<file path="src/rtl/calc_pkg.sv">
// Shared types and ASCII constants for the calculator command parser.
package calc_pkg;

    typedef enum logic [1:0] {
        OP_ADD = 2'd0,
        OP_SUB = 2'd1,
        OP_MUL = 2'd2,
        OP_AND = 2'd3
    } op_t;

    typedef enum logic [2:0] {
        ST_A_FIRST,
        ST_A,
        ST_B_FIRST,
        ST_B,
        ST_HOLD
    } state_t;

    localparam logic [7:0] ASCII_CR     = 8'h0D;
    localparam logic [7:0] ASCII_LF     = 8'h0A;
    localparam logic [7:0] ASCII_ESC    = 8'h1B;
    localparam logic [7:0] ASCII_SPACE  = 8'h20;
    localparam logic [7:0] ASCII_EQUALS = 8'h3D;
    localparam logic [7:0] ASCII_PLUS   = 8'h2B;
    localparam logic [7:0] ASCII_MINUS  = 8'h2D;
    localparam logic [7:0] ASCII_STAR   = 8'h2A;
    localparam logic [7:0] ASCII_AMP    = 8'h26;

endpackage

</file>
<file path="src/rtl/uart_calc_cmd_parser_if.sv">
// Command handshake from the parser (master) to the ALU stage (slave).
interface uart_calc_cmd_parser_if
    import calc_pkg::*;
#(
    parameter int OPERAND_WIDTH = 16
) ();
    logic                     cmd_valid;
    logic                     cmd_ready;
    logic [OPERAND_WIDTH-1:0] cmd_a;
    logic [OPERAND_WIDTH-1:0] cmd_b;
    op_t                      cmd_op;

    modport master (output cmd_valid, output cmd_a, output cmd_b, output cmd_op, input cmd_ready);
    modport slave  (input cmd_valid, input cmd_a, input cmd_b, input cmd_op, output cmd_ready);
endinterface

</file>
<file path="src/rtl/ascii_hex_decode.sv">
// Combinational classifier for one received ASCII byte.
module ascii_hex_decode
    import calc_pkg::*;
(
    input  logic [7:0] byte_data,
    output logic       is_digit,
    output logic [3:0] nibble,
    output logic       is_op,
    output op_t        op,
    output logic       is_term,
    output logic       is_space,
    output logic       is_esc
);
    always_comb begin
        is_digit = 1'b0;
        nibble   = 4'd0;
        is_op    = 1'b0;
        op       = OP_ADD;
        is_term  = (byte_data == ASCII_CR) || (byte_data == ASCII_EQUALS);
        // LF is swallowed like space so CR-LF line endings are harmless
        is_space = (byte_data == ASCII_SPACE) || (byte_data == ASCII_LF);
        is_esc   = (byte_data == ASCII_ESC);

        if (byte_data >= 8'h30 && byte_data <= 8'h39) begin
            is_digit = 1'b1;
            nibble   = byte_data[3:0];
        end else if ((byte_data >= 8'h41 && byte_data <= 8'h46) ||
                     (byte_data >= 8'h61 && byte_data <= 8'h66)) begin
            is_digit = 1'b1;
            nibble   = byte_data[3:0] + 4'd9;
        end

        case (byte_data)
            ASCII_PLUS:  begin is_op = 1'b1; op = OP_ADD; end
            ASCII_MINUS: begin is_op = 1'b1; op = OP_SUB; end
            ASCII_STAR:  begin is_op = 1'b1; op = OP_MUL; end
            ASCII_AMP:   begin is_op = 1'b1; op = OP_AND; end
            default:     ;
        endcase
    end
endmodule

</file>
<file path="src/rtl/uart_calc_cmd_parser.sv">
// Parses "<hexA><op><hexB><term>" from the UART byte stream into one command
// and holds it on a valid/ready handshake until the ALU stage accepts it.
module uart_calc_cmd_parser
    import calc_pkg::*;
#(
    parameter int OPERAND_WIDTH = 16
) (
    input  logic                  clock,
    input  logic                  reset_n,
    input  logic [7:0]            byte_data,
    input  logic                  byte_ready,
    uart_calc_cmd_parser_if.master cmd,
    output logic                  err_syntax,
    output logic                  err_overrun
);
    localparam int N  = OPERAND_WIDTH / 4;
    localparam int CW = $clog2(N + 1);

    logic       is_digit, is_op, is_term, is_space, is_esc;
    logic [3:0] nibble;
    op_t        dec_op;

    ascii_hex_decode u_decode (
        .byte_data (byte_data),
        .is_digit  (is_digit),
        .nibble    (nibble),
        .is_op     (is_op),
        .op        (dec_op),
        .is_term   (is_term),
        .is_space  (is_space),
        .is_esc    (is_esc)
    );

    state_t                   state_reg, state_next;
    logic [OPERAND_WIDTH-1:0] acc_a_reg, acc_a_next, acc_b_reg, acc_b_next;
    logic [CW-1:0]            cnt_reg, cnt_next;
    op_t                      op_reg, op_next;
    logic [OPERAND_WIDTH-1:0] cmd_a_reg, cmd_a_next, cmd_b_reg, cmd_b_next;
    op_t                      cmd_op_reg, cmd_op_next;
    logic                     err_syntax_reg, err_syntax_next;
    logic                     err_overrun_reg, err_overrun_next;
    logic                     restart;
    logic                     room;

    assign room = (cnt_reg < CW'(N));

    always_ff @(posedge clock) begin
        if (!reset_n) begin
            state_reg       <= ST_A_FIRST;
            acc_a_reg       <= '0;
            acc_b_reg       <= '0;
            cnt_reg         <= '0;
            op_reg          <= OP_ADD;
            cmd_a_reg       <= '0;
            cmd_b_reg       <= '0;
            cmd_op_reg      <= OP_ADD;
            err_syntax_reg  <= 1'b0;
            err_overrun_reg <= 1'b0;
        end else begin
            state_reg       <= state_next;
            acc_a_reg       <= acc_a_next;
            acc_b_reg       <= acc_b_next;
            cnt_reg         <= cnt_next;
            op_reg          <= op_next;
            cmd_a_reg       <= cmd_a_next;
            cmd_b_reg       <= cmd_b_next;
            cmd_op_reg      <= cmd_op_next;
            err_syntax_reg  <= err_syntax_next;
            err_overrun_reg <= err_overrun_next;
        end
    end

    always_comb begin
        state_next       = state_reg;
        acc_a_next       = acc_a_reg;
        acc_b_next       = acc_b_reg;
        cnt_next         = cnt_reg;
        op_next          = op_reg;
        cmd_a_next       = cmd_a_reg;
        cmd_b_next       = cmd_b_reg;
        cmd_op_next      = cmd_op_reg;
        err_syntax_next  = 1'b0;
        err_overrun_next = 1'b0;
        restart          = 1'b0;

        if (state_reg == ST_HOLD) begin
            // Nothing is buffered while holding, even on the accepting cycle
            if (byte_ready)
                err_overrun_next = 1'b1;
            if (cmd.cmd_ready)
                restart = 1'b1;
        end else if (byte_ready && !is_space) begin
            if (is_esc) begin
                restart = 1'b1;
            end else begin
                case (state_reg)
                    ST_A_FIRST, ST_B_FIRST: begin
                        if (is_digit) begin
                            cnt_next   = CW'(1);
                            state_next = (state_reg == ST_A_FIRST) ? ST_A : ST_B;
                            if (state_reg == ST_A_FIRST)
                                acc_a_next = OPERAND_WIDTH'(nibble);
                            else
                                acc_b_next = OPERAND_WIDTH'(nibble);
                        end else begin
                            err_syntax_next = 1'b1;
                        end
                    end
                    ST_A: begin
                        if (is_digit && room) begin
                            acc_a_next = {acc_a_reg[OPERAND_WIDTH-5:0], nibble};
                            cnt_next   = cnt_reg + CW'(1);
                        end else if (is_op) begin
                            op_next    = dec_op;
                            cnt_next   = '0;
                            state_next = ST_B_FIRST;
                        end else begin
                            err_syntax_next = 1'b1;
                        end
                    end
                    ST_B: begin
                        if (is_digit && room) begin
                            acc_b_next = {acc_b_reg[OPERAND_WIDTH-5:0], nibble};
                            cnt_next   = cnt_reg + CW'(1);
                        end else if (is_term) begin
                            cmd_a_next  = acc_a_reg;
                            cmd_b_next  = acc_b_reg;
                            cmd_op_next = op_reg;
                            state_next  = ST_HOLD;
                        end else begin
                            err_syntax_next = 1'b1;
                        end
                    end
                    default: err_syntax_next = 1'b1;
                endcase
            end
        end

        if (restart || err_syntax_next) begin
            state_next = ST_A_FIRST;
            acc_a_next = '0;
            acc_b_next = '0;
            cnt_next   = '0;
        end
    end

    assign cmd.cmd_valid = (state_reg == ST_HOLD);
    assign cmd.cmd_a     = cmd_a_reg;
    assign cmd.cmd_b     = cmd_b_reg;
    assign cmd.cmd_op    = cmd_op_reg;
    assign err_syntax    = err_syntax_reg;
    assign err_overrun   = err_overrun_reg;
endmodule

</file>
<file path="src/flat_wrapper.sv">
// flat-port wrapper written by rule: the top's interface ports become plain ports
module uart_calc_cmd_parser_flat import calc_pkg::*;
#(
    parameter int OPERAND_WIDTH = 16
)
  (clock, reset_n, byte_data, byte_ready, err_syntax, err_overrun, cmd_cmd_valid, cmd_cmd_a, cmd_cmd_b, cmd_cmd_op, cmd_cmd_ready);
  uart_calc_cmd_parser_if #(.OPERAND_WIDTH(OPERAND_WIDTH)) cmd_i ();
  input  logic clock;
  input  logic reset_n;
  input  logic [7:0] byte_data;
  input  logic byte_ready;
  output logic err_syntax;
  output logic err_overrun;
  output wire logic [$bits(cmd_i.cmd_valid)-1:0] cmd_cmd_valid;
  output wire logic [$bits(cmd_i.cmd_a)-1:0] cmd_cmd_a;
  output wire logic [$bits(cmd_i.cmd_b)-1:0] cmd_cmd_b;
  output wire logic [$bits(cmd_i.cmd_op)-1:0] cmd_cmd_op;
  input wire logic [$bits(cmd_i.cmd_ready)-1:0] cmd_cmd_ready;
  assign cmd_cmd_valid = cmd_i.cmd_valid;
  assign cmd_cmd_a = cmd_i.cmd_a;
  assign cmd_cmd_b = cmd_i.cmd_b;
  assign cmd_cmd_op = cmd_i.cmd_op;
  assign cmd_i.cmd_ready = cmd_cmd_ready;
  uart_calc_cmd_parser #(.OPERAND_WIDTH(OPERAND_WIDTH)) u_core (.clock(clock), .reset_n(reset_n), .byte_data(byte_data), .byte_ready(byte_ready), .cmd(cmd_i), .err_syntax(err_syntax), .err_overrun(err_overrun));
endmodule
</file>
<file path="config.mk">
export PLATFORM = asap7
export DESIGN_NAME = uart_calc_cmd_parser_flat
export DESIGN_NICKNAME = d
export VERILOG_FILES = /design/src/rtl/calc_pkg.sv /design/src/rtl/uart_calc_cmd_parser_if.sv /design/src/rtl/ascii_hex_decode.sv /design/src/rtl/uart_calc_cmd_parser.sv /design/src/flat_wrapper.sv
export SDC_FILE = /design/constraint.sdc
export NUM_CORES = 1
export LEC_CHECK = 0
export BUFFER_PORTS_ARGS = -buffer_cell BUFx2_ASAP7_75t_R
export CAP_MARGIN = 10
export CELL_PAD_IN_SITES_DETAIL_PLACEMENT = 1
export CELL_PAD_IN_SITES_GLOBAL_PLACEMENT = 2
export CORE_MARGIN = 2
export CORE_UTILIZATION = 40
export CORNER = TC
export CTS_BUF_LIST = BUFx4_ASAP7_75t_R
export DETAILED_ROUTE_END_ITERATION = 8
export PLACE_DENSITY = 0.9
export SETUP_SLACK_MARGIN = 20.0
export SLEW_MARGIN = 25
export SYNTH_ARGS = -nofsm -noshare
export SYNTH_HDL_FRONTEND = slang
export SYNTH_SLANG_ARGS = --single-unit
</file>
<file path="constraint.sdc">
# times in ps, capacitances in fF
create_clock -name clock -period 535 [get_ports clock]
set_input_delay 26.75 -clock clock [delete_from_list [all_inputs] [get_ports clock]]
set_output_delay 26.75 -clock clock [all_outputs]
set_load 0.5 [all_outputs]
</file>
# --- Word-level counts from Yosys, hierarchy flattened ---
# Cells that the tools add are included.
word_totals:
  inputBits: 12
  reg_bits: 76
  wordCells: 110
op_classes:
  n_reduce_logical: 24
  bitwise_logic: 4
  eq_ne: 23
  addsub: 2
  n_lt_le_gt_ge: 7
  n_mux: 40
ops:
  columns: ["operator", "count"]
  rows:
  - ["16-bit 2-to-1 mux", 6]
  - ["16-bit case mux with 2 select lines", 2]
  - ["8-bit by 6-bit == test with 1-bit output (second input constant)", 6]
  - ["3-bit 2-to-1 mux", 9]
  - ["7-bit AND reduction", 3]
  - ["3-bit case mux with 3 select lines", 2]
  - ["8-bit by 4-bit == test with 1-bit output (second input constant)", 2]
  - ["8-bit by 7-bit >= comparator with 1-bit output (second input constant)", 2]
  - ["8-bit by 7-bit <= comparator with 1-bit output (second input constant)", 2]
  - ["1-bit 2-to-1 mux", 16]
  - ["2-bit by 1-bit != test with 1-bit output (second input constant)", 6]
  - ["6-bit AND reduction", 2]
  - ["9-bit AND reduction", 1]
  - ["8-bit by 5-bit == test with 1-bit output (second input constant)", 1]
  - ["8-bit by 6-bit >= comparator with 1-bit output (second input constant)", 1]
  - ["8-bit by 6-bit <= comparator with 1-bit output (second input constant)", 1]
  - ["4-bit 2-to-1 mux", 2]
  - ["3-bit by 2-bit == test with 1-bit output (second input constant)", 2]
  - ["2-bit != test (second input constant)", 3]
  - ["2-bit case mux with 3 select lines", 1]
  - ["1-bit logical AND", 5]
  - ["4-bit adder (second input constant)", 1]
  - ["1-bit logical OR", 4]
  - ["1-bit NOT", 4]
  - ["14 further kinds", 16]

# --- Longest topological paths before layout ---
# Gate-level depths: netlist of the first run.
logic_depth:
  ltp_word: 13
  mapped_depth: 10
  mapped_depth_nobuf: 6

# --- Cells and area by module ---
# A second synthesis of the first run with hierarchy kept.
hier_totals:
  hier_cells: 444
  hier_area_um2: 54.646
modules_own_cells:
  columns: ["module", "area_per_inst_um2", "seq_area_each_um2", "instances", "cells_per_inst"]
  rows:
  - ["uart_calc_cmd_parser", 49.791, 22.162, 1, 397]
  - ["ascii_hex_decode", 4.855, 0.000, 1, 47]

# --- Least setup slack after synthesis of the first run ---
# OpenSTA, ideal clock, no wires.
synth_path:
  path_type: "register to register"
  startpoint: "register u_core.state_reg[0]"
  endpoint: "register u_core.acc_a_reg[10]"
  t_required_ps: 517.6
  arrival_ps: 280.1
  period_less_slack_ps: 297.6
  setup_slack_ps: 237.4
  path_buffers: 2
  setup_ps: 17.4
  path_stages_with_launch: 9
  path_cell_list: "DFFHQNx1 INVx1 NAND2x1 AO221x2 AND4x1 BUFx3 BUFx4f AND3x1 OA21x2"
synth_between:
  elab_chain_len: 8
  word_cells_on_any_way: 20
  cone_classes: "eq/ne (7); mux (6); bitwise (1); reduce/logical (6)"
synth_lines:
  columns: ["item", "line_no", "rtl"]
  rows:
  - ["from (decl)", "uart_calc_cmd_parser.sv:34", "state_t state_reg, state_next;"]
  - ["from (signal assigned)", "uart_calc_cmd_parser.sv:60", "state_reg <= state_next;"]
  - ["3-bit by 2-bit == test with 1-bit output / 3-bit logical NOT (equally long branches)", "uart_calc_cmd_parser.sv:96, uart_calc_cmd_parser.sv:101", null]
  - ["2-bit OR reduction", "uart_calc_cmd_parser.sv:96", "case (state_reg)"]
  - ["1-bit case mux with 3 select lines", "uart_calc_cmd_parser.sv:96", null]
  - ["1-bit 2-to-1 mux", "uart_calc_cmd_parser.sv:93", "if (is_esc) begin"]
  - ["1-bit 2-to-1 mux", "uart_calc_cmd_parser.sv:92", "end else if (byte_ready && !is_space) begin"]
  - ["1-bit 2-to-1 mux", "uart_calc_cmd_parser.sv:86", "if (state_reg == ST_HOLD) begin"]
  - ["1-bit logical OR", "uart_calc_cmd_parser.sv:139", "if (restart || err_syntax_next) begin"]
  - ["2-bit OR reduction (no source line)", null, null]
  - ["to (signal assigned)", "uart_calc_cmd_parser.sv:61", "acc_a_reg <= acc_a_next;"]
  - ["to (decl)", "uart_calc_cmd_parser.sv:35", "logic [OPERAND_WIDTH-1:0] acc_a_reg, acc_a_next, acc_b_reg, acc_b_next;"]
# Several ways; a longest one is shown, not always the timed one.
# A chain may end at the register's enable or synchronous reset.

# --- Worst setup path in the final report of the first run ---
layout_path:
  startpoint: "register u_core.state_reg[0]"
  endpoint: "register u_core.acc_a_reg[4]"
# The elaborated chain is that of the path after synthesis.

==> run_results.csv, run 1 <==
group,metric,value,unit
run_status,run_status,"completed",
yosys,synth_simple_gate_area_share,24.7,%
cells_and_area,post_route_cells_drive_above_1_share,39.2,%
yosys,synth_xor_area_share,1.15,%
clocking,clock_path_buffers,2,
die,coreArea,136,um^2
cells_and_area,final_nets,482,
worst_setup_path,cp_num_cells,7,
timing,period_share,71.8,%
routing,m4_wire_length,63,um
die,die_y_extent,15.8,um
yosys,adder_and_majority_cell_fraction_of_the_synthesized_area,0,%
worst_setup_path,critical_path_required,593,ps
placement,port_buffers,48,
worst_setup_path,timing.critical_path.from_type,"flop",
timing,slew_violations,0,
cells_and_area,antennaDiodeCount,0,
routing,route.m3.wl,446,um
global_route,grt_pass1_vias,3383,
worst_setup_path,critical_path.slowest_cell,"AND4x1_ASAP7_75t_R",
worst_setup_path,critical_path.reg2reg.startpoint,"u_core.state_reg[0]",
min_path,holdPathStages,4,
worst_setup_path,critPathMaxFanout,26,
routing,drt_iter0_markers,119,
worst_setup_path,timing.critical_path.to_type,"flop",
timing,rsz0062_at_grt,"false",
die,num_io_pins,49,
die,core.rowCount,43,
timing,finalSetupViolations,0,
min_path,hp-class,"in2reg",
clocking,cts_setup_buffers,0,
clocking,numClockSinks,76,
worst_setup_path,critical_path.reg2reg.endpoint,"u_core.acc_a_reg[4]",
timing,timing.final.crit_period,384,ps
routing,post-route-drc-count,0,
worst_setup_path,cpLargestDelayFamily,"simple AND/OR/NAND/NOR gates",
timing,worstMarginPinSlew,205,ps
routing,wl_per_cell,1.78,um
routing,totalWireLength,1000,um
clocking,post_cts_resize_count,0,
timing,final.hold.worst_slack,13.8,ps
clocking,insertion_delay,63,ps
routing,via_count,3585,
power,worst_ir_drop_vdd,1.51,mV
timing,final.setup_skew,3.94,ps
timing,fin_tns_setup,0,ps
worst_setup_path,crit_buf_inv,2,
yosys,yosys_warn_count,1,
yosys,count_of_state_elements_after_synthesis,76,
global_route,grt_overflow_total,0,
timing,timing.fmax,2.60,GHz
die,floorplan.initialDensity,41.0,%
worst_setup_path,worst_setup_path_endpoint,"u_core.acc_a_reg[4]",
yosys,post_synth_inst_count,439,
yosys,post_synth.cell_area_avg,0.127,um^2
power,power.leakage,58.9,nW
yosys,combinational_family_with_the_most_area_after_synthesis,"simple AND/OR/NAND/NOR gates",
clocking,cts_tree,"built",
routing,wirelength_m2,466,um
worst_setup_path,crit_start,"u_core.state_reg[0]",
routing,vias_per_cell,6.39,
job,max-cap-violations,0,
global_route,grt_first_pass_wirelength,1650,um
yosys,seq_area_frac_synth,39.7,%
yosys,synth.distinct_cells,36,
global_route,pin_count_of_the_biggest_net_entering_global_routing,41,
routing,antenna_violating_nets_post_route,0,
clocking,root_buffer,"BUFx4_ASAP7_75t_R",
global_route,global_route.usage.total,4.99,%
power,total_power,0.285,mW
clocking,numCtsBuffers,9,
worst_setup_path,worst_path_largest_cell_delay,118,ps
worst_setup_path,r2r_cells,7,
timing,final_hold_viol_count,0,
worst_setup_path,critPathKind,"reg2reg",
yosys,netlist_area,55.8,um^2
die,horizontal_extent_of_the_die,15.8,um
placement,dp_hpwl,743,um
die,die-area,250,um^2
placement,routabilityCongestion,0.518,
worst_setup_path,ff2ff_setup_slack,151,ps
yosys,synth_compound_area_share,22.2,%
timing,slew_headroom,35.9,%
cells_and_area,area_overhead_of_the_layout_relative_to_synthesis,8.28,%
worst_setup_path,critPathArrivalTime,443,ps
yosys,mappedNetlistNets,451,
power,power_density,4720,nW/um^2
worst_setup_path,crit_path_cell_trace,"INVx1 > NAND2x1 > AO221x2 > AND4x1 > BUFx3 > NOR2x1 > OA21x2",
clocking,cts.clk_slew.worst_paths,24,ps
routing,drt_pass1_iterations,4,
clocking,depth_of_the_cts_h_tree,3,
[Yosys cell counts]
cell                  instances  share of area (%)
BUFx2_ASAP7_75t_R            15                2.0
AND5x2_ASAP7_75t_R            1               0.52
AND5x1_ASAP7_75t_R            1               0.21
AO221x1_ASAP7_75t_R           1               0.26
NOR3x1_ASAP7_75t_R            1               0.29
AO21x1_ASAP7_75t_R            8                1.3
NAND2x1_ASAP7_75t_R          40                6.3
AND2x2_ASAP7_75t_R           16                2.5
INVx1_ASAP7_75t_R            80                6.3
OR3x1_ASAP7_75t_R             7                1.1
DFFHQNx1_ASAP7_75t_R         76                 40
AND4x1_ASAP7_75t_R            6                1.1
AO31x2_ASAP7_75t_R            1               0.42
AND3x1_ASAP7_75t_R           24                3.8
BUFx3_ASAP7_75t_R             7                1.1
OA31x2_ASAP7_75t_R            4                1.6
AOI211x1_ASAP7_75t_R          2               0.63
BUFx6f_ASAP7_75t_R            8                2.1
OA211x2_ASAP7_75t_R          47                9.8
NAND3x1_ASAP7_75t_R           3               0.86
OR2x2_ASAP7_75t_R             8                1.3
OAI22x1_ASAP7_75t_R          13                3.4
BUFx4f_ASAP7_75t_R            2               0.42
XOR2x2_ASAP7_75t_R            2               0.57
NOR2x1_ASAP7_75t_R           23                3.6
OA21x2_ASAP7_75t_R           20                3.7
OR4x2_ASAP7_75t_R             1               0.21
AO221x2_ASAP7_75t_R           2               0.57
OR5x1_ASAP7_75t_R             1               0.21
INVx2_ASAP7_75t_R             1               0.10
AND4x2_ASAP7_75t_R            6                1.3
AOI21x1_ASAP7_75t_R           1               0.21
AND2x4_ASAP7_75t_R            6                1.6
OAI21x1_ASAP7_75t_R           2               0.42
BUFx8_ASAP7_75t_R             1               0.31
XNOR2x2_ASAP7_75t_R           2               0.57
[worst register-to-register path: stages (launching register included)]
cell	delay (ps)
DFFHQNx1_ASAP7_75t_R	71
INVx1_ASAP7_75t_R	33
NAND2x1_ASAP7_75t_R	32
AO221x2_ASAP7_75t_R	39
AND4x1_ASAP7_75t_R	118
BUFx3_ASAP7_75t_R	51
NOR2x1_ASAP7_75t_R	12
OA21x2_ASAP7_75t_R	25
[layout make-up]
| class | count | area, um^2 |
|---|---|---|
| Fill cell | 899 | 75.6 |
| Inverter | 81 | 3.56 |
| Timing Repair Buffer | 53 | 3.91 |
| Clock inverter | 5 | 0.365 |
| Sequential cell | 76 | 22.2 |
| Multi-Input combinational cell | 249 | 26.8 |
| Clock buffer | 11 | 1.12 |
| Tap cell | 86 | 2.51 |
[layout by cell type (no fill, tap or decap), types with 3 or more instances in the layout]
cell type | netlist | final
AND2x2_ASAP7_75t_R | 16 | 16
AND2x4_ASAP7_75t_R | 6 | 6
AND3x1_ASAP7_75t_R | 24 | 24
AND4x1_ASAP7_75t_R | 6 | 6
AND4x2_ASAP7_75t_R | 6 | 6
AO21x1_ASAP7_75t_R | 8 | 8
BUFx2_ASAP7_75t_R | 15 | 50
BUFx3_ASAP7_75t_R | 7 | 3
BUFx4_ASAP7_75t_R | 0 | 11
DFFHQNx1_ASAP7_75t_R | 76 | 76
INVx1_ASAP7_75t_R | 80 | 80
INVx2_ASAP7_75t_R | 1 | 4
NAND2x1_ASAP7_75t_R | 40 | 40
NAND3x1_ASAP7_75t_R | 3 | 3
NOR2x1_ASAP7_75t_R | 23 | 23
OA211x2_ASAP7_75t_R | 47 | 47
OA21x2_ASAP7_75t_R | 20 | 20
OA31x2_ASAP7_75t_R | 4 | 4
OAI22x1_ASAP7_75t_R | 13 | 13
OR2x2_ASAP7_75t_R | 8 | 8
OR3x1_ASAP7_75t_R | 7 | 7
[cell families after synthesis]
family                 count (synthesis)
XOR/XNOR                               4
AO/OA/AOI/OAI                        101
buffers and inverters                114
flip-flops                            76
AND/OR/NAND/NOR                      144
[per-stage QoR]
step,utilization [%],instance area [um^2],setup slack [ps],instances
2_1_floorplan,-,55.8,237,439
3_3_place_gp,43.2,58.8,150,543
3_5_place_dp,43.2,58.8,141,543
4_1_cts,44.4,60.4,152,561
5_1_grt,44.4,60.4,137,561
6_report,44.4,60.4,151,561
[worst min-delay path by stage]
stage | endpoint | slack [ps] | startpoint
after CTS | u_core.err_overrun | 12 | byte_ready
after global placement | u_core.err_overrun | 50 | byte_ready
after floorplan | u_core.err_overrun | 29 | byte_ready
after detailed placement | u_core.err_overrun | 51 | byte_ready
final | u_core.err_overrun | 14 | byte_ready
after global routing | u_core.err_overrun | 11 | byte_ready
[what timing repair did]
action	CTS	global route
hold buffers	2	0
setup endpoints to repair	0	0
endpoints found under the hold margin	1	0
[power by group]
group | internal (mW) | switching (mW)
Combinational | 0.00695 | 0.0118
Sequential | 0.168 | 0.000278
Clock | 0.0402 | 0.0582
[metal layers]
layer | vias to the layer above | part of all wire (%) | track usage (%)
M7 | - | 0 | 0
M4 | 27 | 6.3 | 1.67
M1 | 1512 | - | -
M2 | 1925 | 47 | 12.1
M3 | 121 | 45 | 9.08
M5 | 0 | 2.4 | 1.57
M6 | 0 | 0 | 0
(Power assumes the default switching activity.)
==> run 2: changes to the inputs <==
--- a/config.mk
+++ b/config.mk
@@ -10,11 +10,11 @@
 export CELL_PAD_IN_SITES_DETAIL_PLACEMENT = 1
 export CELL_PAD_IN_SITES_GLOBAL_PLACEMENT = 2
 export CORE_MARGIN = 2
-export CORE_UTILIZATION = 40
+export CORE_UTILIZATION = 36
 export CORNER = TC
 export CTS_BUF_LIST = BUFx4_ASAP7_75t_R
 export DETAILED_ROUTE_END_ITERATION = 8
-export PLACE_DENSITY = 0.9
+export PLACE_DENSITY = 0.86
 export SETUP_SLACK_MARGIN = 20.0
 export SLEW_MARGIN = 25
 export SYNTH_ARGS = -nofsm -noshare
==> constraint.sdc (replaced) <==
# times in ps, capacitances in fF
create_clock -name clock -period 350 [get_ports clock]
set_input_delay 17.5 -clock clock [delete_from_list [all_inputs] [get_ports clock]]
set_output_delay 17.5 -clock clock [all_outputs]
set_load 0.5 [all_outputs]
==> run 2 against run 1 <==
Net effect:
- power is 52% higher
- clock skew grew 0.12 ps
- clock power is 50% higher
- sequential cell count stayed put
- global-route usage down 0.35 points
- sequential share of layout area down 0.50 points
- critical endpoint is now u_core.acc_b_reg[11]
- largest power group unchanged
- highest routed layer unchanged
==> run_results.csv, run 2 (same netlist as run 1, synthesis figures left out) <==
group,metric,value,unit
worst_setup_path,critical_path.reg2reg.startpoint,"u_core.state_reg[0]",
die,num_io_pins,49,
clocking,numClockSinks,76,
worst_setup_path,crit_path_cell_trace,"INVx1 > NAND2x1 > AO221x2 > AND4x2 > BUFx3 > OAI22x1 > AND2x4",
die,horizontal_extent_of_the_die,16.5,um
cells_and_area,post_route_cells_drive_above_1_share,39.9,%
placement,dp_cells,553,
timing,timing.final.crit_period,318,ps
clocking,clock_path_buffers,2,
clocking,numCtsBuffers,9,
clocking,cts_tree,"built",
min_path,hp-class,"in2reg",
power,netSwitchingFraction,25.8,%
worst_setup_path,cpLargestDelayFamily,"simple AND/OR/NAND/NOR gates",
cells_and_area,area_overhead_of_the_layout_relative_to_synthesis,9.77,%
placement,dp_hpwl,745,um
routing,antenna_violating_nets_post_route,0,
routing,route.m3.wl,453,um
clocking,cts_setup_buffers,0,
timing,slew_headroom,75.3,%
timing,final_hold_viol_count,0,
timing,timing.fmax,3.15,GHz
min_path,min-delay-start,"byte_ready",
timing,period_share,90.8,%
power,worst_ir_drop_vdd,1.82,mV
cells_and_area,mostFrequentLayoutCell,"INVx1_ASAP7_75t_R",
routing,drt_iter0_markers,196,
worst_setup_path,critical_path.slowest_cell,"DFFHQNx1_ASAP7_75t_R",
placement,cell_area_placed,59.7,um^2
power,power_frac_comb,6.8,%
job,max-cap-violations,0,
global_route,pin_count_of_the_biggest_net_entering_global_routing,53,
worst_setup_path,critical_path_required,410,ps
worst_setup_path,critPathArrivalTime,377,ps
worst_setup_path,timing.critical_path.to_type,"flop",
run_status,run_status,"completed",
routing,via_count,3620,
worst_setup_path,critPathMaxFanout,9,
routing,m4_wire_length,81,um
cells_and_area,postLayoutCellArea,61.3,um^2
power,pwr-share-clk,34.0,%
clocking,cts.clk_slew.worst_paths,26,ps
worst_setup_path,worst_path_largest_cell_delay,71,ps
timing,rsz0062_at_grt,"false",
cells_and_area,antennaDiodeCount,0,
power,internal_power,0.322,mW
worst_setup_path,timing.critical_path.from_type,"flop",
die,die_y_extent,16.5,um
clocking,insertion_delay,64,ps
cells_and_area,mostFrequentLayoutCells,"INVx1_ASAP7_75t_R, DFFHQNx1_ASAP7_75t_R, BUFx2_ASAP7_75t_R",
routing,totalWireLength,995,um
global_route,grt_first_pass_wirelength,1660,um
placement,routabilityCongestion,0.521,
global_route,grt_overflow_total,0,
power,power.leakage,60.6,nW
min_path,holdPathStages,4,
global_route,global_route.usage.total,4.64,%
cells_and_area,filler_cell_count,951,
die,core.rowCount,45,
timing,slew_violations,0,
min_path,hold_end,"u_core.err_overrun",
clocking,depth_of_the_cts_h_tree,3,
worst_setup_path,ff2ff_setup_slack,32,ps
worst_setup_path,critical_path.reg2reg.endpoint,"u_core.acc_b_reg[11]",
timing,finalSetupViolations,0,
clocking,root_buffer,"BUFx4_ASAP7_75t_R",
worst_setup_path,critPathKind,"reg2reg",
die,die-area,271,um^2
die,coreArea,150,um^2
placement,port_buffers,48,
worst_setup_path,r2r_cells,7,
routing,post-route-drc-count,0,
routing,drt_pass1_iterations,4,
power,power_density,7080,nW/um^2
routing,wirelength_m2,432,um
power,power.sequential.fraction,59.1,%
timing,worstMarginPinSlew,79.2,ps
power,switchingPower,0.112,mW
global_route,grt_pass1_vias,3539,
routing,wl_per_cell,1.74,um
die,floorplan.initialDensity,37.2,%
cells_and_area,final_nets,488,
routing,vias_per_cell,6.34,
cells_and_area,final-instance-count-excl-fill,571,
worst_setup_path,crit_buf_inv,2,
timing,fin_tns_setup,0,ps
timing,final.setup_skew,4.06,ps
run 2: layout make-up:
| class | count | area, um^2 | share of cell area, % |
|---|---|---|---|
| Clock buffer | 9 | 0.919 | 1.50 |
| Clock inverter | 7 | 0.525 | 0.857 |
| Inverter | 81 | 3.56 | 5.81 |
| Multi-Input combinational cell | 249 | 26.8 | 43.8 |
| Sequential cell | 76 | 22.2 | 36.2 |
| Tap cell | 90 | 2.62 | 4.28 |
| Timing Repair Buffer | 59 | 4.67 | 7.61 |
run 2: layer usage:
layer  vias up  GRT usage [%]  part of all wire (%)
M3         138           8.53                    46
M5           0           1.53                   2.8
M4          29           1.72                   8.1
M1        1524              -                     -
M2        1929           10.9                    43
M6           0              0                     0
M7           -              0                     0
run 2: what timing repair did:
item                                   4_1_cts  5_1_grt
endpoints found under the hold margin        1        0
resized for setup                            0        0
hold buffers                                 2        0
run 2: stage by stage:
step                hold slack, ps  power, mW  utilization, %  setup WS (ps)
floorplan                     19.4      0.295               -           52.4
global placement              41.0      0.297            39.7           30.7
detailed placement            41.4      0.297            39.7           26.4
CTS                           1.53      0.437            40.8           33.7
global route                  1.42      0.447            40.8           21.9
finish                        4.11      0.434            40.8           32.4
run 2: worst max path at each step:
stage | start | endpoint | slack [ps] | cells after the start
3_3_place_gp | byte_data[1] | u_core.acc_b_reg[2] | 31 | 8
2_1_floorplan | u_core.state_reg[0] | u_core.acc_a_reg[10] | 52 | 8
5_1_grt | u_core.state_reg[0] | u_core.acc_b_reg[11] | 22 | 7
6_report | u_core.state_reg[0] | u_core.acc_b_reg[11] | 32 | 7
4_1_cts | u_core.state_reg[0] | u_core.acc_b_reg[12] | 34 | 7
3_5_place_dp | byte_data[1] | u_core.acc_b_reg[3] | 26 | 8
run 2: power by group through the flow:
stage | sequential [mW] | clock [mW] | combinational [mW]
after floorplan | 0.268 | 0 | 0.0272
after global placement | 0.268 | 0 | 0.0292
after detailed placement | 0.268 | 0 | 0.0294
after CTS | 0.256 | 0.151 | 0.0298
after global routing | 0.256 | 0.159 | 0.0313
final | 0.256 | 0.148 | 0.0297
run 2: worst register-to-register path, delay by kind of cell (launching register included):
kind / cells / stage delay, ps
AO/OA/AOI/OAI: 2 / 59
buffers and inverters: 2 / 74
flip-flops: 1 / 71
AND/OR/NAND/NOR: 3 / 110
==> run 3: changes to the inputs <==
--- a/config.mk
+++ b/config.mk
@@ -14,7 +14,7 @@
 export CORNER = TC
 export CTS_BUF_LIST = BUFx4_ASAP7_75t_R
 export DETAILED_ROUTE_END_ITERATION = 8
-export PLACE_DENSITY = 0.86
+export PLACE_DENSITY_LB_ADDON = 0.1
 export SETUP_SLACK_MARGIN = 20.0
 export SLEW_MARGIN = 25
 export SYNTH_ARGS = -nofsm -noshare
==> run 3 against run 2 <==
Net effect:
- wire length is 11% higher
- first-iteration DRC count is 17% lower
- cell count grew 0.18%
- non-clock buffer count increased by 2
- die area unchanged
- power down 0.20%
- clock skew rose by 0.92 ps
- sequential share of layout area shrank 0.060 points
- critical path type unchanged
- highest routed layer unchanged
==> run_results.csv, run 3 (same netlist as run 1, synthesis figures left out) <==
group,metric,value,unit
cells_and_area,mostFrequentLayoutCells,"INVx1_ASAP7_75t_R, DFFHQNx1_ASAP7_75t_R, BUFx2_ASAP7_75t_R",
power,power.leakage,60.9,nW
placement,routabilityCongestion,0.518,
timing,slew_headroom,62.0,%
worst_setup_path,timing.critical_path.to_type,"flop",
die,die-area,271,um^2
global_route,pin_count_of_the_biggest_net_entering_global_routing,50,
worst_setup_path,critPathMaxFanout,25,
global_route,grt_first_pass_wirelength,1780,um
routing,wl_per_cell,1.93,um
clocking,post_cts_resize_count,0,
clocking,numClockSinks,76,
routing,m4_wire_length,65,um
placement,dp_hpwl,807,um
timing,final_hold_viol_count,0,
die,die_y_extent,16.5,um
cells_and_area,antennaDiodeCount,0,
cells_and_area,final-instance-count-excl-fill,572,
cells_and_area,filler_cell_count,961,
clocking,insertion_delay,64,ps
placement,dp_worst_setup_slack,33.1,ps
routing,via_count,3641,
timing,fin_tns_setup,0,ps
timing,rsz0062_at_grt,"false",
clocking,numCtsBuffers,9,
placement,dp_cells,555,
timing,slew_violations,0,
power,total_power,0.433,mW
cells_and_area,final_nets,490,
placement,port_buffers,48,
timing,timing.fmax,3.23,GHz
placement,cell_area_placed,59.9,um^2
clocking,cts.clk_slew.worst_paths,24,ps
cells_and_area,post_route_cells_drive_above_1_share,40.0,%
cells_and_area,area_overhead_of_the_layout_relative_to_synthesis,9.95,%
routing,post-route-drc-count,0,
timing,finalSetupViolations,0,
worst_setup_path,critPathArrivalTime,367,ps
routing,drt_iter0_markers,163,
worst_setup_path,critical_path_required,408,ps
job,max-cap-violations,0,
routing,route.m3.wl,502,um
global_route,global_route.usage.total,5.08,%
power,worst_ir_drop_vdd,1.65,mV
worst_setup_path,timing.critical_path.from_type,"flop",
die,core.rowCount,45,
cells_and_area,mostFrequentLayoutCell,"INVx1_ASAP7_75t_R",
global_route,grt_overflow_total,0,
timing,worstMarginPinSlew,122,ps
worst_setup_path,critPathKind,"reg2reg",
die,coreArea,150,um^2
timing,timing.final.crit_period,309,ps
routing,vias_per_cell,6.37,
min_path,hp-class,"in2reg",
timing,finalWorstSetupSlack,40.7,ps
clocking,cts_setup_buffers,0,
die,num_io_pins,49,
clocking,depth_of_the_cts_h_tree,3,
die,floorplan.initialDensity,37.2,%
die,horizontal_extent_of_the_die,16.5,um
routing,wirelength_m2,507,um
clocking,cts_tree,"built",
routing,antenna_violating_nets_post_route,0,
timing,final.setup_skew,4.97,ps
run_status,run_status,"completed",
clocking,ctsHoldBuffers,2,
clocking,root_buffer,"BUFx4_ASAP7_75t_R",
routing,drt_pass1_iterations,4,
global_route,grt_pass1_vias,3569,
clocking,clock_path_buffers,2,
routing,totalWireLength,1100,um
timing,period_share,88.4,%
cells_and_area,postLayoutCellArea,61.4,um^2
power,power_density,7050,nW/um^2
==> run 3: changes by cell type in the layout (fill, tap and decap cells not counted) <==
cell,before,now
INVx2_ASAP7_75t_R,4,3
INVx6_ASAP7_75t_R,1,0
BUFx4_ASAP7_75t_R,9,10
BUFx3_ASAP7_75t_R,6,8
==> run 3: area by class of cell <==
cell class | count | area (um^2) | area share [%]
multi-input cells | 249 | 26.8 | 43.7
flip-flops and latches | 76 | 22.2 | 36.1
clock inverters | 5 | 0.350 | 0.570
clock buffers | 10 | 1.02 | 1.66
inverters | 81 | 3.56 | 5.80
well taps | 90 | 2.62 | 4.28
repair buffers | 61 | 4.84 | 7.89
==> run 3: worst paths after layout <==
path                                           from             endpoint  slack (ps)  depth (start not counted)
worst max-delay path            u_core.state_reg[2]  u_core.state_reg[0]          41                          7
worst min-delay path                     byte_ready   u_core.err_overrun           3                          4
worst max register to register  u_core.state_reg[2]  u_core.state_reg[0]          41                          7
worst min register to register  u_core.acc_b_reg[1]  u_core.acc_b_reg[5]          69                          2
==> run 3: per-stage QoR <==
step                      hold slack, ps  utilization, %
final                               2.87            40.9
after global routing               0.491            40.9
after CTS                          0.669            40.9
after detailed placement            38.4            39.8
after global placement              38.0            39.8
after floorplan                     19.4               -
==> run 3: worst max-delay path: stages, from the launching register on <==
cell and delay, ps:
DFFHQNx1_ASAP7_75t_R 70, INVx1_ASAP7_75t_R 31, AND3x1_ASAP7_75t_R 45, NAND2x1_ASAP7_75t_R 15, OA31x2_ASAP7_75t_R 28, OA211x2_ASAP7_75t_R 38
BUFx6f_ASAP7_75t_R 28, OA211x2_ASAP7_75t_R 44
==> run 3: power breakdown <==
group | leakage (nW) | internal (mW) | switching (mW)
sequential | 16.6 | 0.256 | 0.000340
clock | 1.55 | 0.0564 | 0.0896
combinational | 42.7 | 0.0117 | 0.0187
==> run 3: metal layers <==
| layer | track usage [%] | part of all wire, % | up-vias |
|---|---|---|---|
| M1 | - | - | 1527 |
| M2 | 12.4 | 46 | 1980 |
| M3 | 9.50 | 45 | 101 |
| M4 | 1.42 | 5.9 | 33 |
| M5 | 1.44 | 2.5 | 0 |
| M6 | 0 | 0 | 0 |
| M7 | 0 | 0 | - |
